`src/rtl/mux_scan_tx.sv`:
```
// -----------------------------------------------------------------------------
// mux_scan_tx
// Channel scanner and serial transmitter for an 8:1 byte multiplexer.
// A start request scans every channel enabled in ch_mask in ascending order.
// For each channel it drives sel, captures mux_data, and sends the byte as a
// UART frame: one start bit, 8 data bits LSB first, one stop bit.
//
// Ports
//   sys_clk     system clock, rising edge
//   sys_rst_n   synchronous active-low reset
//   start       frame request, only acted on while idle
//   ch_mask     channel enables, bit i = mux input i, sampled with start
//   mux_data    byte returned by the multiplexer for the current sel
//   sel         registered multiplexer select
//   tx          serial line, idle high
//   busy        high while a frame is in progress
//   frame_done  one-cycle pulse when a frame (or an empty request) completes
// -----------------------------------------------------------------------------
module mux_scan_tx #(
   parameter int unsigned BAUD_CNT_MAX = 5208
) (
   input  logic       sys_clk,
   input  logic       sys_rst_n,
   input  logic       start,
   input  logic [7:0] ch_mask,
   input  logic [7:0] mux_data,
   output logic [2:0] sel,
   output logic       tx,
   output logic       busy,
   output logic       frame_done
);

   localparam int unsigned BAUD_W   = (BAUD_CNT_MAX > 2) ? $clog2(BAUD_CNT_MAX) : 1;
   localparam int unsigned BIT_W    = 4;
   localparam int unsigned BIT_STOP = 9;
   localparam int unsigned BIT_LAST_DATA = 8;

   localparam logic [BAUD_W-1:0] BAUD_LAST = BAUD_W'(BAUD_CNT_MAX - 1);
   localparam logic [BIT_W-1:0]  BIT_STOP_V = BIT_W'(BIT_STOP);
   localparam logic [BIT_W-1:0]  BIT_DATA_V = BIT_W'(BIT_LAST_DATA);

   if (BAUD_CNT_MAX < 2) begin : g_bad_baud
      $error("mux_scan_tx: BAUD_CNT_MAX must be at least 2");
   end

   typedef enum logic [1:0] {
      S_IDLE   = 2'd0,
      S_SELECT = 2'd1,
      S_SEND   = 2'd2
   } state_t;

   state_t              state;
   state_t              state_nxt;

   logic [BAUD_W-1:0]   baud_cnt;
   logic [BAUD_W-1:0]   baud_cnt_nxt;
   logic [BIT_W-1:0]    bit_cnt;
   logic [BIT_W-1:0]    bit_cnt_nxt;
   logic [7:0]          data;
   logic [7:0]          data_nxt;
   logic [7:0]          pending;
   logic [7:0]          pending_nxt;
   logic [2:0]          sel_nxt;
   logic                tx_nxt;
   logic                busy_nxt;
   logic                frame_done_nxt;

   logic                baud_end;
   logic                stop_end;

   // Index of the lowest set bit; callers guarantee a non-zero mask.
   function automatic logic [2:0] lowest_set(input logic [7:0] m);
      logic [2:0] idx;
      idx = 3'd0;
      for (int i = 7; i >= 0; i--) begin
         if (m[i]) idx = 3'(i);
      end
      return idx;
   endfunction

   // Last cycle of a bit period, and last cycle of the stop bit.
   assign baud_end = (state == S_SEND) && (baud_cnt == BAUD_LAST);
   assign stop_end = baud_end && (bit_cnt == BIT_STOP_V);

   // State and output registers.
   always_ff @(posedge sys_clk) begin
      if (!sys_rst_n) begin
         state      <= S_IDLE;
         baud_cnt   <= '0;
         bit_cnt    <= '0;
         data       <= '0;
         pending    <= '0;
         sel        <= 3'd0;
         tx         <= 1'b1;
         busy       <= 1'b0;
         frame_done <= 1'b0;
      end else begin
         state      <= state_nxt;
         baud_cnt   <= baud_cnt_nxt;
         bit_cnt    <= bit_cnt_nxt;
         data       <= data_nxt;
         pending    <= pending_nxt;
         sel        <= sel_nxt;
         tx         <= tx_nxt;
         busy       <= busy_nxt;
         frame_done <= frame_done_nxt;
      end
   end

   // Next-state logic.
   always_comb begin
      state_nxt = state;
      case (state)
         S_IDLE: begin
            if (start && (ch_mask != 8'd0)) state_nxt = S_SELECT;
         end
         S_SELECT: begin
            state_nxt = S_SEND;
         end
         S_SEND: begin
            if (stop_end) state_nxt = (pending != 8'd0) ? S_SELECT : S_IDLE;
         end
         default: begin
            state_nxt = S_IDLE;
         end
      endcase
   end

   // Datapath and next values of the registered outputs.
   always_comb begin
      baud_cnt_nxt   = baud_cnt;
      bit_cnt_nxt    = bit_cnt;
      data_nxt       = data;
      pending_nxt    = pending;
      sel_nxt        = sel;
      tx_nxt         = tx;
      busy_nxt       = busy;
      frame_done_nxt = 1'b0;

      case (state)
         S_IDLE: begin
            tx_nxt = 1'b1;
            if (start) begin
               if (ch_mask != 8'd0) begin
                  pending_nxt = ch_mask;
                  sel_nxt     = lowest_set(ch_mask);
                  busy_nxt    = 1'b1;
               end else begin
                  // Empty request completes immediately without touching the line.
                  frame_done_nxt = 1'b1;
               end
            end
         end

         S_SELECT: begin
            // mux_data has had the whole cycle to settle on the current sel.
            data_nxt     = mux_data;
            pending_nxt  = pending & ~(8'd1 << sel);
            baud_cnt_nxt = '0;
            bit_cnt_nxt  = '0;
            tx_nxt       = 1'b0;
         end

         S_SEND: begin
            if (baud_end) begin
               baud_cnt_nxt = '0;
               if (bit_cnt == BIT_STOP_V) begin
                  tx_nxt = 1'b1;
                  if (pending != 8'd0) begin
                     sel_nxt = lowest_set(pending);
                  end else begin
                     busy_nxt       = 1'b0;
                     frame_done_nxt = 1'b1;
                  end
               end else begin
                  // Bit period b is followed by data[b] for b = 0..7, then the stop bit.
                  bit_cnt_nxt = bit_cnt + BIT_W'(1);
                  tx_nxt      = (bit_cnt == BIT_DATA_V) ? 1'b1 : data[bit_cnt[2:0]];
               end
            end else begin
               baud_cnt_nxt = baud_cnt + BAUD_W'(1);
            end
         end

         default: begin
            tx_nxt = 1'b1;
         end
      endcase
   end

endmodule

```
`config.mk`:
```
export PLATFORM = ihp-sg13g2
export DESIGN_NAME = mux_scan_tx
export DESIGN_NICKNAME = d
export VERILOG_FILES = /design/src/rtl/mux_scan_tx.sv
export SDC_FILE = /design/constraint.sdc
export NUM_CORES = 1
export LEC_CHECK = 0
export BUFFER_PORTS_ARGS = -buffer_cell sg13g2_buf_2
export CORE_UTILIZATION = 45
export CTS_BUF_LIST = sg13g2_buf_2
export DETAILED_ROUTE_END_ITERATION = 10
export PLACE_DENSITY = 0.73
export RECOVER_POWER = 100
export SLEW_MARGIN = 20
export SYNTH_ARGS = -nofsm -noshare
export SYNTH_HDL_FRONTEND = slang
export SYNTH_SLANG_ARGS = --single-unit
```
`constraint.sdc`:
```
create_clock -name sys_clk -period 1.83 [get_ports sys_clk]
set_input_delay 0.2745 -clock sys_clk [delete_from_list [all_inputs] [get_ports sys_clk]]
set_output_delay 0.2745 -clock sys_clk [all_outputs]
set_load 0.01 [all_outputs]
```
`ihp-sg13g2_excerpts/config.mk`:
```
# From ihp-sg13g2/config.mk (excerpt)
# The design's config.mk overrides what is set with ?=.
export DONT_USE_CELLS += \
sg13g2_lgcp_1 \
sg13g2_sighold \
sg13g2_slgcp_1 \
sg13g2_dfrbp_2
export MIN_ROUTING_LAYER    ?= Metal2
export MAX_ROUTING_LAYER    ?= Metal5
```
`ihp-sg13g2_excerpts/tech.lef`:
```
# From ihp-sg13g2/lef/sg13g2_tech.lef (excerpt)
LAYER Metal2
  TYPE ROUTING ;
  DIRECTION VERTICAL ;
  PITCH 0.48 ;
  WIDTH 0.20 ;
END Metal2
LAYER Metal3
  TYPE ROUTING ;
  DIRECTION HORIZONTAL ;
  PITCH 0.42 ;
  WIDTH 0.20 ;
END Metal3
LAYER Metal4
  TYPE ROUTING ;
  DIRECTION VERTICAL ;
  PITCH 0.48 ;
  WIDTH 0.20 ;
END Metal4
LAYER Metal5
  TYPE ROUTING ;
  DIRECTION HORIZONTAL ;
  PITCH 0.42 ;
  WIDTH 0.20 ;
END Metal5
# From ihp-sg13g2/lef/sg13g2_stdcell.lef (excerpt)
SITE CoreSite
  CLASS CORE ;
  SIZE 0.48 BY 3.78 ;
END CoreSite
```
`ihp-sg13g2_excerpts/setRC.tcl`:
```
# From ihp-sg13g2/setRC.tcl (excerpt)
# kohm/um and pF/um, for estimates until the routed wires are extracted.
set_layer_rc -layer Metal2 -resistance 2.53519E-03 -capacitance 1.69121E-04
set_layer_rc -layer Metal3 -resistance 1.54329E-03 -capacitance 1.82832E-04
set_layer_rc -layer Metal4 -resistance 6.31424E-04 -capacitance 1.66454E-04
set_layer_rc -layer Metal5 -resistance 6.84051E-04 -capacitance 8.57431E-05
set_wire_rc -signal -resistance 2.07259E-03 -capacitance 1.73072E-04
set_wire_rc -clock -resistance 2.48603E-03 -capacitance 1.44812E-04
```
`ihp-sg13g2_excerpts/cells.lib`:
```
/* Excerpt of the cell library that the flow read, with its values unchanged. Cells: for some kinds
   of gate, the type with the most total area after synthesis (run 1). It also covers part of the
   worst setup path after synthesis (run 1). Delay tables are given for some arcs of that path, cut
   to the rows and columns near its slews and loads. Of an arc's conditions, only those that set its
   delay on the path are kept. Everything else is left out. */
/* ihp-sg13g2/lib/sg13g2_stdcell_typ_1p20V_25C.lib */
library (sg13g2_stdcell_typ_1p20V_25C) {
  delay_model : table_lookup;
  capacitive_load_unit (1,pf);
  leakage_power_unit : "1pW";
  time_unit : "1ns";
  voltage_unit : "1V";
  nom_temperature : 25;
  nom_voltage : 1.2;
  operating_conditions (sg13g2_stdcell_typ_1p20V_25C) {
    process : 1;
    temperature : 25;
    voltage : 1.2;
  }
  lu_table_template (TIMING_DELAY_7x7ds1) {
    variable_1 : input_net_transition;
    variable_2 : total_output_net_capacitance;
  }
  cell (sg13g2_a21oi_1) {
    area : 9.072;
    cell_leakage_power : 114.477;
    pin (Y) {
      direction : "output";
      function : "!((A1*A2)+B1)";
    }
    pin (A1) {
      direction : "input";
      capacitance : 0.00301392;
      rise_capacitance : 0.00298592;
      fall_capacitance : 0.00304192;
    }
    pin (A2) {
      direction : "input";
      capacitance : 0.00304949;
      rise_capacitance : 0.00309582;
      fall_capacitance : 0.00300316;
    }
    pin (B1) {
      direction : "input";
      capacitance : 0.00287829;
      rise_capacitance : 0.0029488;
      fall_capacitance : 0.00280779;
    }
  }
  cell (sg13g2_buf_8) {
    area : 23.5872;
    pin (X) {
      direction : "output";
      function : "A";
      timing () {
        related_pin : "A";
        timing_sense : positive_unate;
        timing_type : combinational;
        cell_rise (TIMING_DELAY_7x7ds1) {
          index_1 ("0.0186, 0.0966");
          index_2 ("0.001, 0.1872, 0.312");
          values ( \
            "0.0558704, 0.128711, 0.172578", \
            "0.0936785, 0.167695, 0.211413" \
          );
        }
      }
    }
    pin (A) {
      direction : "input";
      capacitance : 0.00856578;
      rise_capacitance : 0.00870885;
      fall_capacitance : 0.00842272;
    }
  }
  cell (sg13g2_dfrbpq_1) {
    area : 48.9888;
    cell_leakage_power : 510.516;
    pin (Q) {
      direction : "output";
      function : "IQ";
    }
    pin (CLK) {
      direction : "input";
      capacitance : 0.00276968;
      rise_capacitance : 0.00296935;
      fall_capacitance : 0.00253673;
    }
    pin (D) {
      direction : "input";
      capacitance : 0.00141962;
      rise_capacitance : 0.00140953;
      fall_capacitance : 0.00142972;
    }
    pin (RESET_B) {
      direction : "input";
      capacitance : 0.00508666;
      rise_capacitance : 0.00509659;
      fall_capacitance : 0.00507838;
    }
    ff (IQ,IQN) {
      clear : "RESET_B'";
      clocked_on : "CLK";
      next_state : "D";
    }
  }
  cell (sg13g2_mux2_1) {
    area : 18.144;
    pin (X) {
      direction : "output";
      function : "(!S*A0)+(S*A1)";
      timing () {
        related_pin : "S";
        timing_sense : negative_unate;
        timing_type : combinational;
        when : "(A0 * !A1)";
        cell_rise (TIMING_DELAY_7x7ds1) {
          index_1 ("0.0966, 0.174, 0.3294");
          index_2 ("0.001, 0.0234, 0.039");
          values ( \
            "0.148863, 0.218209, 0.261906", \
            "0.169573, 0.238893, 0.282511", \
            "0.198968, 0.268352, 0.312032" \
          );
        }
      }
    }
    pin (A0) {
      direction : "input";
      capacitance : 0.00278055;
      rise_capacitance : 0.00282301;
      fall_capacitance : 0.00273808;
    }
    pin (A1) {
      direction : "input";
      capacitance : 0.00288461;
      rise_capacitance : 0.0029269;
      fall_capacitance : 0.00284232;
    }
    pin (S) {
      direction : "input";
      capacitance : 0.00505031;
      rise_capacitance : 0.00509659;
      fall_capacitance : 0.00500403;
    }
  }
  cell (sg13g2_nand2_1) {
    area : 7.2576;
    cell_leakage_power : 81.2456;
    pin (Y) {
      direction : "output";
      function : "!(A*B)";
    }
    pin (A) {
      direction : "input";
      capacitance : 0.00288593;
      rise_capacitance : 0.00292764;
      fall_capacitance : 0.00284422;
    }
    pin (B) {
      direction : "input";
      capacitance : 0.00297812;
      rise_capacitance : 0.00309603;
      fall_capacitance : 0.0028602;
    }
  }
  cell (sg13g2_nand4_1) {
    area : 10.8864;
    pin (Y) {
      direction : "output";
      function : "!(A*B*C*D)";
      timing () {
        related_pin : "D";
        timing_sense : negative_unate;
        timing_type : combinational;
        cell_fall (TIMING_DELAY_7x7ds1) {
          index_1 ("0.0186, 0.0966, 0.174");
          index_2 ("0.001, 0.0234, 0.039");
          values ( \
            "0.0829563, 0.26089, 0.383439", \
            "0.108794, 0.289985, 0.412895", \
            "0.1265, 0.313436, 0.436884" \
          );
        }
      }
    }
    pin (A) {
      direction : "input";
      capacitance : 0.00287103;
      rise_capacitance : 0.00290247;
      fall_capacitance : 0.00283958;
    }
    pin (B) {
      direction : "input";
      capacitance : 0.00301034;
      rise_capacitance : 0.00310698;
      fall_capacitance : 0.00291369;
    }
    pin (C) {
      direction : "input";
      capacitance : 0.00302907;
      rise_capacitance : 0.00313842;
      fall_capacitance : 0.00291972;
    }
    pin (D) {
      direction : "input";
      capacitance : 0.00299934;
      rise_capacitance : 0.00312127;
      fall_capacitance : 0.00287742;
    }
  }
  cell (sg13g2_nor4_2) {
    area : 21.7728;
    pin (Y) {
      direction : "output";
      function : "!(A+B+C+D)";
      timing () {
        related_pin : "D";
        timing_sense : negative_unate;
        timing_type : combinational;
        cell_rise (TIMING_DELAY_7x7ds1) {
          index_1 ("0.174, 0.3294, 0.6408");
          index_2 ("0.001, 0.0468");
          values ( \
            "0.10441, 0.392836", \
            "0.129409, 0.45039", \
            "0.166101, 0.55329" \
          );
        }
      }
    }
    pin (A) {
      direction : "input";
      capacitance : 0.00575888;
      rise_capacitance : 0.00569235;
      fall_capacitance : 0.0058254;
    }
    pin (B) {
      direction : "input";
      capacitance : 0.00571716;
      rise_capacitance : 0.00569981;
      fall_capacitance : 0.0057345;
    }
    pin (C) {
      direction : "input";
      capacitance : 0.00567206;
      rise_capacitance : 0.00570015;
      fall_capacitance : 0.00564397;
    }
    pin (D) {
      direction : "input";
      capacitance : 0.00553397;
      rise_capacitance : 0.00571868;
      fall_capacitance : 0.00534926;
    }
  }
}
```
======== The excerpt's cells in the synthesized netlist (run 1) ========
cells by type
  cell                           number  total area (sq um)
  dfrbpq_1                       41      2008.5
  nand2_1                        57      413.7
  a21oi_1                        36      326.6
  mux2_1                         6       108.9
  nand4_1                        10      108.9
  buf_8                          2       47.2
  nor4_2                         1       21.8
  types not in the excerpt (23)  172     1612.8
  total                          325     4648.3

======== Slew, load and delay along the worst setup path after synthesis (run 1) ========
OpenSTA, ideal clock, no wires.
launch
  kind .................................... register -> register
  launch clock arrival .................... 0.0000 ns
arcs
  cell      arc     transitions  slew at the input (ns)  load (pF)  cell delay (ns)
  dfrbpq_1  CLK->Q  rise->rise   0.0000                  0.0264     0.2208
  nand4_1   A->Y    rise->fall   0.1152                  0.0168     0.2217
  nor4_2    D->Y    fall->rise   0.2217                  0.0119     0.1831
  and3_1    C->X    rise->rise   0.1822                  0.0087     0.1812
  buf_8     A->X    rise->rise   0.0582                  0.0213     0.0831
  nand4_1   D->Y    rise->fall   0.0260                  0.0050     0.1173
  mux2_1    S->X    fall->rise   0.1018                  0.0014     0.1515
end of the path
  arrival ................................. 1.1586 ns
  data required time ...................... 1.7122 ns
  setup slack ............................. 0.5536 ns

==> reports/metrics.yaml, run 1 <==
final_layout:
  final_cell_mix: "nand2_1, dfrbpq_1, tiehi, a21oi_1, buf_1"
  stdcell_count: 411
  layout-drive-gt1-share_pct: 7.06
  nets: 425
  syn2layout_area_growth_pct: 13.4
  design_area_mm2: 0.00527
  final_common_cell: "nand2_1"
  n_antenna_cell: 0
  final_util_pct: 53.0
hold_path:
  holdPathStages: 3
  hold_path.class: "input pin to register"
synth:
  synth_cells: 325
  syn_area_mm2: 0.00465
  synthFlopType: "dfrbpq_1"
  yosys_warnings: 1
  ys_types: 30
  yosysSeqAreaShare_pct: 43.2
  syn_area_per_cell_um2: 14.3
  synth_seq_cells: 41
sta:
  setup_tns_ns: 0
  tightest_slew_ns: 0.693
  finalHoldViolations: 0
  fin_skew_ns: 0.00632
  finalSetupViolations: 0
  drv_fanout: 0
  rsz0062_at_grt: "no"
  maxSlewHeadroom_pct: 72.3
  min_period_ns: 1.51
  fmax_mhz: 663
  drv_slew: 0
  min_period_over_period_pct: 82.5
placement:
  placed_cell_area_mm2: 0.00516
  gp_congestion: 0.436
  io_buffers: 24
  placed_cells: 395
  place_hpwl_um: 6680
global_routing:
  grt_pass1_wl_um: 13900
  grt_use_total_pct: 6.46
  grt_pass1_vias: 2346
  grt_overflow: 0
  antenna_found_initial: 0
  grt_max_degree: 9
floorplan:
  die_area_mm2: 0.0187
  core_area_mm2: 0.00995
  die_w_um: 137
  fp-row-count: 26
  die_height_um: 137
  tap_cells: 0
  boundaryPins: 25
  start_util_pct: 46.7
routing:
  drc: 0
  drt-pass1-iter-count: 4
  detailroute.via_count: 2450
  final_antenna_net_count: 0
  viasPerCell: 5.96
  wl_um: 8590
  wl_per_cell_um: 20.9
  wl_metal2_um: 4560
  wl_metal4_um: 454
  drt_iter0_markers: 158
  wl_metal3_um: 3580
flow_run:
  cap_viol_max_count: 0
pwr:
  p_int_w: 0.00153
  p_leak_nw: 307
  seqPwrFrac_pct: 66.3
  pwr-share-comb_pct: 17.4
  vdd_ir_drop_max_uv: 3170
  switchingPower_w: 0.000467
  p_sw_share_pct: 23.4
  pwr-share-clk_pct: 16.3
  power_density_mw_per_mm2: 379
  power_w: 0.00200
setup_path:
  critPathLaunchType: "register"
  worstPathMaxFanout: 8
  critPathSlowestCell: "dfrbpq_1"
  crit_type: "register to register"
  r2r_slack_ns: 0.32
  crit_arrival_ns: 1.65
  critical_path.endpoint_type: "register"
  crit_chain: "nand4_1, nor4_2, and3_1, nand4_1, mux2_1"
  cpPeakStageDelay_ns: 0.28
  crit_top_cell: "nand4_1"
  rr_worst_depth: 5
  required_ns: 1.97
cts:
  clockBufferDepth: 2
  cts_sinks: 41
  clock-root-buffer: "buf_2"
  cts.hold.buffers_added: 0
  clock_latency_ns: 0.25
  cts_tree: "done"
  clk_pin_slew_ns: 0.07
  cts_setup_buffers: 0
  cts_made_buffers: 9
  h-tree-depth: 3
  post_cts_resize_count: 0
run_status:
  status: "complete, no violations"
[worst paths after layout]
kind | startpoint | to
min reg2reg | data[3] | data[3]
max | baud_cnt[1] | bit_cnt[3]
max reg2reg | baud_cnt[1] | bit_cnt[3]
min | mux_data[1] | data[1]
[per-layer routing]
layer	GRT usage (%)	part of all wire (%)
Metal5	0	0
Metal4	0.0253	5.3
Metal3	9.58	42
Metal2	17.1	53
[state kept, by name, indices dropped and copies added, names as in the netlist]
name and flops:
data 8, frame_done 1, tx 1, bit_cnt 4, busy 1, pending 8
baud_cnt 13, state 2, sel 3
[kinds of logic (layout without fill, tap and decap cells)]
logic type / Yosys count / in the layout / share of synthesized area (%)
AOI/OAI and AO/OA: 78 / 78 / 16.5
and+or+nand+nor: 172 / 172 / 32.2
xor gates and xnor gates: 1 / 1 / 0.312
DFF: 41 / 41 / 43.2
buffers and inverters: 25 / 71 / 4.41
other: 1 / 41 / 0.156
muxes: 7 / 7 / 3.16
[layout make-up]
cell class,instances,area [µm²]
flip-flops and latches,41,2010
fillers,584,4680
clock inverters,7,38.1
repair buffers,47,374
multi-input cells,258,2430
inverters,8,43.5
clock buffers,9,81.6
tie cells,41,298
[per-stage QoR]
step	hold slack (ns)	setup slack, ns
detailed placement	0.294	0.324
CTS	0.171	0.314
floorplan	0.275	0.554
finish	0.181	0.321
global route	0.156	0.138
global placement	0.288	0.366
[synth_stat cells (2+ instances only)]
cell type  number  area share, %
nand2_1        57            8.9
nor2b_1        14            2.7
buf_2           3           0.59
and3_1          3           0.82
and2_1          8            1.6
a221oi_1        5            1.6
nand3b_1        4            1.1
buf_1          12            1.9
buf_8           2            1.0
a21o_1          6            1.6
inv_1           8           0.94
nor2_1         24            3.7
or2_1           3           0.59
a22oi_1         6            1.4
nor3_1          6            1.2
nor4_1         10            2.3
dfrbpq_1       41             43
nand4_1        10            2.3
a21oi_1        36            7.0
nand2b_1       15            2.9
o21ai_1        25            4.9
nand3_1        14            2.7
mux2_1          6            2.3
[power groups by stage]
stage                     logic [W]  registers [W]  clock network [W]
after floorplan            0.000248        0.00134                  0
after global placement     0.000340        0.00135                  0
after detailed placement   0.000349        0.00135                  0
after CTS                  0.000350        0.00132           0.000338
after global routing       0.000391        0.00133           0.000371
final                      0.000348        0.00132           0.000325
[critical path, delay by kind of cell, from the launching register on]
kind / cells / cell delay [ns]
multiplexers: 1 / 0.16
flip-flops: 1 / 0.28
AND/OR/NAND/NOR: 4 / 0.97
Note: power is estimated with default switching activity, not from simulation.
==> run 2: changes to the inputs <==
--- a/config.mk
+++ b/config.mk
@@ -5,6 +5,7 @@
 export SDC_FILE = /design/constraint.sdc
 export NUM_CORES = 1
 export LEC_CHECK = 0
+export ABC_AREA = 1
 export BUFFER_PORTS_ARGS = -buffer_cell sg13g2_buf_2
 export CORE_UTILIZATION = 45
 export CTS_BUF_LIST = sg13g2_buf_2
==> constraint.sdc (replaced) <==
create_clock -name sys_clk -period 1.5 [get_ports sys_clk]
set_input_delay 0.225 -clock sys_clk [delete_from_list [all_inputs] [get_ports sys_clk]]
set_output_delay 0.225 -clock sys_clk [all_outputs]
set_load 0.01 [all_outputs]
==> run 2 against run 1 <==
Net effect: maximum frequency is 14% higher; synthesized cell count is 4.0% higher; non-clock buffer count is 5 lower; clock skew is 0.0029 ns higher; via count is 4.9% lower; clock power is 18% higher; sequential power is 44% higher.
==> reports/metrics.yaml, run 2 <==
cts:
  h-tree-depth: 3  # unchanged
  clock-root-buffer: "buf_2"  # unchanged
  clk_pin_slew_ns: 0.07  # about the same
  cts_tree: "done"  # unchanged
  clockBufferDepth: 2  # unchanged
  post_cts_resize_count: 0  # unchanged
  clock_latency_ns: 0.26  # was 0.25 ns
  cts_sinks: 41  # unchanged
  cts_made_buffers: 9  # unchanged
synth:
  yosys.area_share.simple_pct: 31.2  # was 32.2%
  synth_top_area_share_pct: 45.7  # was 43.2%
  ys_top_cells_by_count: "nand2_1, inv_1, nor2_1"  # was nand2_1, dfrbpq_1, a21oi_1
  synth.largest_area_cell: "dfrbpq_1"  # unchanged
  synth_seq_cells: 41  # unchanged
  synth_xor_area_share_pct: 0  # was 0.312%
  yosysSeqAreaShare_pct: 45.7  # was 43.2%
  syn_area_per_cell_um2: 13.0  # was 14.3 µm²
  synth_comb_area_leader: "simple AND/OR/NAND/NOR gates"  # unchanged
  synthFlopType: "dfrbpq_1"  # unchanged
  ys_types: 22  # was 30
  synth_area_leaders: "dfrbpq_1, nand2_1, a21oi_1, nor2_1, nand3_1"  # was dfrbpq_1, nand2_1, a21oi_1, o21ai_1, nor2_1
  yosysMostFrequentCell: "nand2_1"  # unchanged
  yosys_warnings: 1  # unchanged
  synthMuxAreaShare_pct: 0  # was 3.16%
  synth_cells: 338  # was 325
  synth_compound_area_share_pct: 15.3  # was 16.5%
  syn_area_mm2: 0.00440  # was 0.00465 mm²
global_routing:
  grt_use_total_pct: 6.57  # was 6.46%
  grt_overflow: 0  # unchanged
  grt_max_degree: 9  # unchanged
  antenna_found_initial: 0  # unchanged
  grt_pass1_vias: 2364  # was 2346
  grt_pass1_wl_um: 13300  # was 13900 µm
floorplan:
  die_height_um: 134  # was 137 µm
  start_util_pct: 47.3  # was 46.7%
  die_area_mm2: 0.0179  # was 0.0187 mm²
  fp-row-count: 25  # was 26
  tap_cells: 0  # unchanged
  die_w_um: 134  # was 137 µm
  boundaryPins: 25  # unchanged
  core_area_mm2: 0.00930  # was 0.00995 mm²
routing:
  wl_um: 8050  # was 8590 µm
  wl_metal4_um: 244  # was 454 µm
  detailroute.via_count: 2329  # was 2450
  viasPerCell: 5.47  # was 5.96
  wl_metal2_um: 4060  # was 4560 µm
  drc: 0  # unchanged
  drt-pass1-iter-count: 4  # unchanged
  wl_metal3_um: 3740  # was 3580 µm
  wl_per_cell_um: 18.9  # was 20.9 µm
  final_antenna_net_count: 0  # unchanged
  drt_iter0_markers: 108  # was 158
  dr.max_layer_used: "Metal4"  # unchanged
setup_path:
  critPathLaunchType: "register"  # unchanged
  crit_type: "register to register"  # unchanged
  critical_path.endpoint_type: "register"  # unchanged
  required_ns: 1.65  # was 1.97 ns
  crit_arrival_ns: 1.47  # was 1.65 ns
  worstPathMaxFanout: 8  # unchanged
run_status:
  status: "complete, no violations"  # unchanged
final_layout:
  reg_top3: "baud_cnt x13, data x8, pending x8"  # unchanged
  largest_register: "baud_cnt"  # unchanged
  layout-drive-gt1-share_pct: 8.92  # was 7.06%
  final_util_pct: 54.5  # was 53.0%
  fillers: 586  # was 584
  largest_reg_flops: 13  # unchanged
  final_common_cell: "nand2_1"  # unchanged
  final_cell_mix: "nand2_1, inv_1, nor2_1, dfrbpq_1, tiehi"  # was nand2_1, dfrbpq_1, tiehi, a21oi_1, buf_1
  n_antenna_cell: 0  # unchanged
  syn2layout_area_growth_pct: 15.3  # was 13.4%
  nets: 440  # was 425
sta:
  drv_fanout: 0  # unchanged
  fin_skew_ns: 0.00924  # was 0.00632 ns
  min_period_ns: 1.32  # was 1.51 ns
  finalSetupViolations: 0  # unchanged
  tightest_slew_ns: 0.299  # was 0.693 ns
  fmax_mhz: 756  # was 663 MHz
  drv_slew: 0  # unchanged
  setup_tns_ns: 0  # unchanged
  min_period_over_period_pct: 88.1  # was 82.5%
  rsz0062_at_grt: "no"  # unchanged
  finalHoldViolations: 0  # unchanged
  maxSlewHeadroom_pct: 88.1  # was 72.3%
placement:
  place_hpwl_um: 6290  # was 6680 µm
  gp_congestion: 0.467  # was 0.436
  io_buffers: 24  # unchanged
pwr:
  p_leak_nw: 267  # was 307 nW
  switchingPower_w: 0.00102  # was 0.000467 W
  power_density_mw_per_mm2: 644  # was 379 mW/mm²
  p_sw_share_pct: 31.3  # was 23.4%
  pwr-share-comb_pct: 30.2  # was 17.4%
  seqPwrFrac_pct: 58.1  # was 66.3%
  vdd_ir_drop_max_uv: 9950  # was 3170 µV
  p_int_w: 0.00224  # was 0.00153 W
  pwr-share-clk_pct: 11.7  # was 16.3%
hold_path:
  hold_path.class: "input pin to register"  # unchanged
flow_run:
  cap_viol_max_count: 0  # unchanged
==> run 2: worst max-delay path, stage by stage (launching register included) <==
cell and delay [ns]:
dfrbpq_1 0.29, inv_2 0.06, nor2_2 0.08, nand3_1 0.12
nand2_1 0.08, nand2_1 0.05, nor2_1 0.17, nand3_1 0.16
buf_1 0.11, nor2_1 0.06, nor2_1 0.04
==> run 2: cell type report <==
cell class | count | area, µm² | area share, %
flip-flops and latches | 41 | 2010 | 39.6
repair buffers | 42 | 341 | 6.73
multi-input cells | 239 | 2040 | 40.3
clock inverters | 7 | 38.1 | 0.751
tie cells | 41 | 298 | 5.87
clock buffers | 9 | 81.6 | 1.61
inverters | 47 | 259 | 5.12
==> run 2: path summary, 6_finish.rpt <==
kind,slack (ns),startpoint,depth (start not counted),endpoint
worst min-delay path,0.13,mux_data[4],3,data[4]
worst max register to register,0.18,bit_cnt[0],10,sel[0]
worst max-delay path,0.18,bit_cnt[0],10,sel[0]
worst min register to register,0.30,data[3],2,data[3]
==> run 2: routing by layer <==
metal	GRT usage, %	up-vias
Metal5	0	-
Metal1	-	1268
Metal3	11.0	51
Metal2	15.8	1010
Metal4	0	0
==> run 2: logic make-up (layout without fill, tap and decap cells) <==
group                  Yosys count  count (layout)
AO/OA/AOI/OAI                   72              72
other                            1              41
AND/OR/NAND/NOR                167             167
flip-flops                      41              41
buffers and inverters           57             105
==> run 2: repair_timing <==
action / 4_1_cts / 5_1_grt
setup buffers: 0 / 1
hold buffers: 0 / 0
endpoints found under the setup margin: 0 / 3
==> run 2: power by group through the flow <==
stage               Clock (W)  Sequential (W)  Combinational, W
floorplan                   0         0.00190          0.000689
global placement            0         0.00193          0.000962
detailed placement          0         0.00193          0.000983
CTS                  0.000399         0.00190          0.000988
global route         0.000440         0.00192           0.00113
finish               0.000382         0.00190          0.000986
==> run 2: per-stage QoR <==
| stage | hold slack [ns] | instance area (µm²) | total power, W | worst slack, ns | instances |
|---|---|---|---|---|---|
| floorplan | 0.269 | 4690 | 0.00259 | 0.406 | 378 |
| global placement | 0.285 | 4960 | 0.00289 | 0.193 | 409 |
| detailed placement | 0.293 | 4960 | 0.00291 | 0.175 | 409 |
| CTS | 0.111 | 5080 | 0.00329 | 0.145 | 425 |
| global route | 0.0896 | 5070 | 0.00349 | 0.0294 | 426 |
| finish | 0.129 | 5070 | 0.00327 | 0.178 | 426 |
==> run 3: changes to the inputs <==
--- a/config.mk
+++ b/config.mk
@@ -5,12 +5,10 @@
 export SDC_FILE = /design/constraint.sdc
 export NUM_CORES = 1
 export LEC_CHECK = 0
-export ABC_AREA = 1
 export BUFFER_PORTS_ARGS = -buffer_cell sg13g2_buf_2
 export CORE_UTILIZATION = 45
 export CTS_BUF_LIST = sg13g2_buf_2
 export DETAILED_ROUTE_END_ITERATION = 10
-export PLACE_DENSITY = 0.73
 export RECOVER_POWER = 100
 export SLEW_MARGIN = 20
 export SYNTH_ARGS = -nofsm -noshare
==> run 3 against run 2 <==
Net effect: sequential power shrank 15%; hold slack improved by 0.0072 ns; die area rose by 4.2%; setup slack worse by 0.088 ns; design area is 4.9% higher; clock power grew 1%; via count grew 5.3%; core utilization shrank 1.1 points.
==> reports/metrics.yaml, run 3 (synthesis gave the netlist of run 1 again) <==
sta:
  finalSetupViolations: 0  # unchanged
  finalHoldViolations: 0  # unchanged
  fmax_mhz: 710  # was 756 MHz
  drv_slew: 0  # unchanged
  fin_skew_ns: 0.0200  # was 0.00924 ns
  maxSlewHeadroom_pct: 75.8  # was 88.1%
  min_period_over_period_pct: 94.0  # was 88.1%
  setup_tns_ns: 0  # unchanged
  min_period_ns: 1.41  # was 1.32 ns
  tightest_slew_ns: 0.606  # was 0.299 ns
  rsz0062_at_grt: "no"  # unchanged
  fin_ws_ns: 0.0906  # was 0.178 ns
  drv_fanout: 0  # unchanged
floorplan:
  boundaryPins: 25  # unchanged
  die_w_um: 137  # was 134 µm
  die_area_mm2: 0.0187  # was 0.0179 mm²
  die_height_um: 137  # was 134 µm
  start_util_pct: 46.7  # was 47.3%
  fp-row-count: 26  # was 25
  tap_cells: 0  # unchanged
  core_area_mm2: 0.00995  # was 0.00930 mm²
hold_path:
  hold_path.class: "input pin to register"  # unchanged
setup_path:
  crit_arrival_ns: 1.54  # was 1.47 ns
  critPathSlowestCell: "dfrbpq_1"  # unchanged
  required_ns: 1.63  # was 1.65 ns
  cp_top_family: "simple AND/OR/NAND/NOR gates"  # unchanged
  critical_path.endpoint_type: "register"  # unchanged
  cpPeakStageDelay_ns: 0.26  # was 0.29 ns
  cp_num_buf_inv: 1  # was 2
  crit_type: "register to register"  # unchanged
  crit_top_cell: "nand4_1"  # was nor2_1
  critPathLaunchType: "register"  # unchanged
  crit_chain: "nand4_1, buf_2, nor4_2, and3_1, nand4_1, mux2_1"  # was inv_2, nor2_2, nand3_1, nand2_1, nand2_1, nor2_1, nand3_1, buf_1, nor2_1, nor2_1
  worstPathMaxFanout: 8  # unchanged
final_layout:
  final_cell_mix: "nand2_1, dfrbpq_1, tiehi, a21oi_1, buf_1"  # was nand2_1, inv_1, nor2_1, dfrbpq_1, tiehi
  reg_top3: "baud_cnt x13, data x8, pending x8"  # unchanged
  final_common_cell: "nand2_1"  # unchanged
  stdcell_count: 417  # was 426
  largest_register: "baud_cnt"  # unchanged
  final_util_pct: 53.4  # was 54.5%
  syn2layout_area_growth_pct: 14.4  # was 15.3%
  largest_reg_flops: 13  # unchanged
  layout-drive-gt1-share_pct: 7.43  # was 8.92%
  nets: 431  # was 440
  n_antenna_cell: 0  # unchanged
routing:
  wl_um: 8460  # was 8050 µm
  drt-pass1-iter-count: 4  # unchanged
  final_antenna_net_count: 0  # unchanged
  viasPerCell: 5.88  # was 5.47
  wl_per_cell_um: 20.3  # was 18.9 µm
  drt_iter0_markers: 158  # was 108
  detailroute.via_count: 2452  # was 2329
  drc: 0  # unchanged
run_status:
  status: "complete, no violations"  # unchanged
pwr:
  seqPwrFrac_pct: 66.3  # was 58.1%
  pwr-share-clk_pct: 15.9  # was 11.7%
  power_density_mw_per_mm2: 457  # was 644 mW/mm²
  pwr-share-comb_pct: 17.7  # was 30.2%
  p_sw_share_pct: 23.0  # was 31.3%
  switchingPower_w: 0.000560  # was 0.00102 W
  p_leak_nw: 301  # was 267 nW
  p_int_w: 0.00187  # was 0.00224 W
  vdd_ir_drop_max_uv: 3720  # was 9950 µV
global_routing:
  grt_max_degree: 9  # unchanged
  grt_pass1_wl_um: 13900  # was 13300 µm
  grt_overflow: 0  # unchanged
  grt_pass1_vias: 2440  # was 2364
  grt_use_total_pct: 6.61  # was 6.57%
  grt_use_metal4_pct: 0.279  # was 0%
  use_metal2_pct: 17.0  # was 15.8%
  antenna_found_initial: 0  # unchanged
  gr-usage-metal3_pct: 10.1  # was 11.0%
  top_usage_layer: "Metal2"  # unchanged
cts:
  h-tree-depth: 3  # unchanged
  cts_tree: "done"  # unchanged
  clock_latency_ns: 0.26  # about the same
  cts.hold.buffers_added: 0  # unchanged
  cts_sinks: 41  # unchanged
  cts_made_buffers: 9  # unchanged
  clk_pin_slew_ns: 0.07  # about the same
  clockBufferDepth: 2  # unchanged
  clock-root-buffer: "buf_2"  # unchanged
placement:
  gp_congestion: 0.447  # was 0.467
  placed_cells: 400  # was 409
  place_hpwl_um: 6520  # was 6290 µm
  io_buffers: 24  # unchanged
  pre_cts_ws_ns: 0.0740  # was 0.175 ns
flow_run:
  cap_viol_max_count: 0  # unchanged
run 3: power groups by stage:
stage	registers, W	logic [W]	clock network, W
2_1_floorplan	0.00163	0.000302	0
3_3_place_gp	0.00164	0.000428	0
3_5_place_dp	0.00164	0.000432	0
4_1_cts	0.00161	0.000435	0.000402
5_1_grt	0.00162	0.000489	0.000438
6_report	0.00161	0.000431	0.000387
run 3: metal layers:
layer	routed length, µm	vias to the layer above
Metal4	322	6
Metal5	36	-
Metal1	-	1308
Metal2	4620	1086
Metal3	3480	52
run 3: timing repair:
item / in CTS / in global routing
resized for setup: 0 / 1
setup buffers: 0 / 1
setup endpoints to repair: 0 / 6
run 3: area by class of cell:
type / count / area, µm²
multi-input cells: 258 / 2430
tie cells: 41 / 298
clock inverters: 7 / 38.1
clock buffers: 9 / 81.6
inverters: 8 / 43.5
fillers: 604 / 4640
flip-flops and latches: 41 / 2010
repair buffers: 53 / 421
run 3: worst paths after layout:
check,start,to,slack (ns),depth (start not counted)
max,baud_cnt[1],bit_cnt[3],0.09,6
min,mux_data[5],data[5],0.14,3
max reg2reg,baud_cnt[1],bit_cnt[3],0.09,6
min reg2reg,data[3],data[3],0.30,2
run 3: metrics by stage:
stage | area, µm² | power [W] | hold slack (ns)
after floorplan | 4940 | 0.00193 | 0.275
final | 5320 | 0.00243 | 0.137
after global routing | 5320 | 0.00254 | 0.105
after CTS | 5320 | 0.00245 | 0.118
after detailed placement | 5200 | 0.00207 | 0.288
after global placement | 5200 | 0.00207 | 0.286
run 3: worst register-to-register path, stage by stage, from the launching register on:
cell and delay, ns:
dfrbpq_1 0.26, nand4_1 0.11, buf_2 0.11, nor4_2 0.23
and3_1 0.26, nand4_1 0.16, mux2_1 0.16
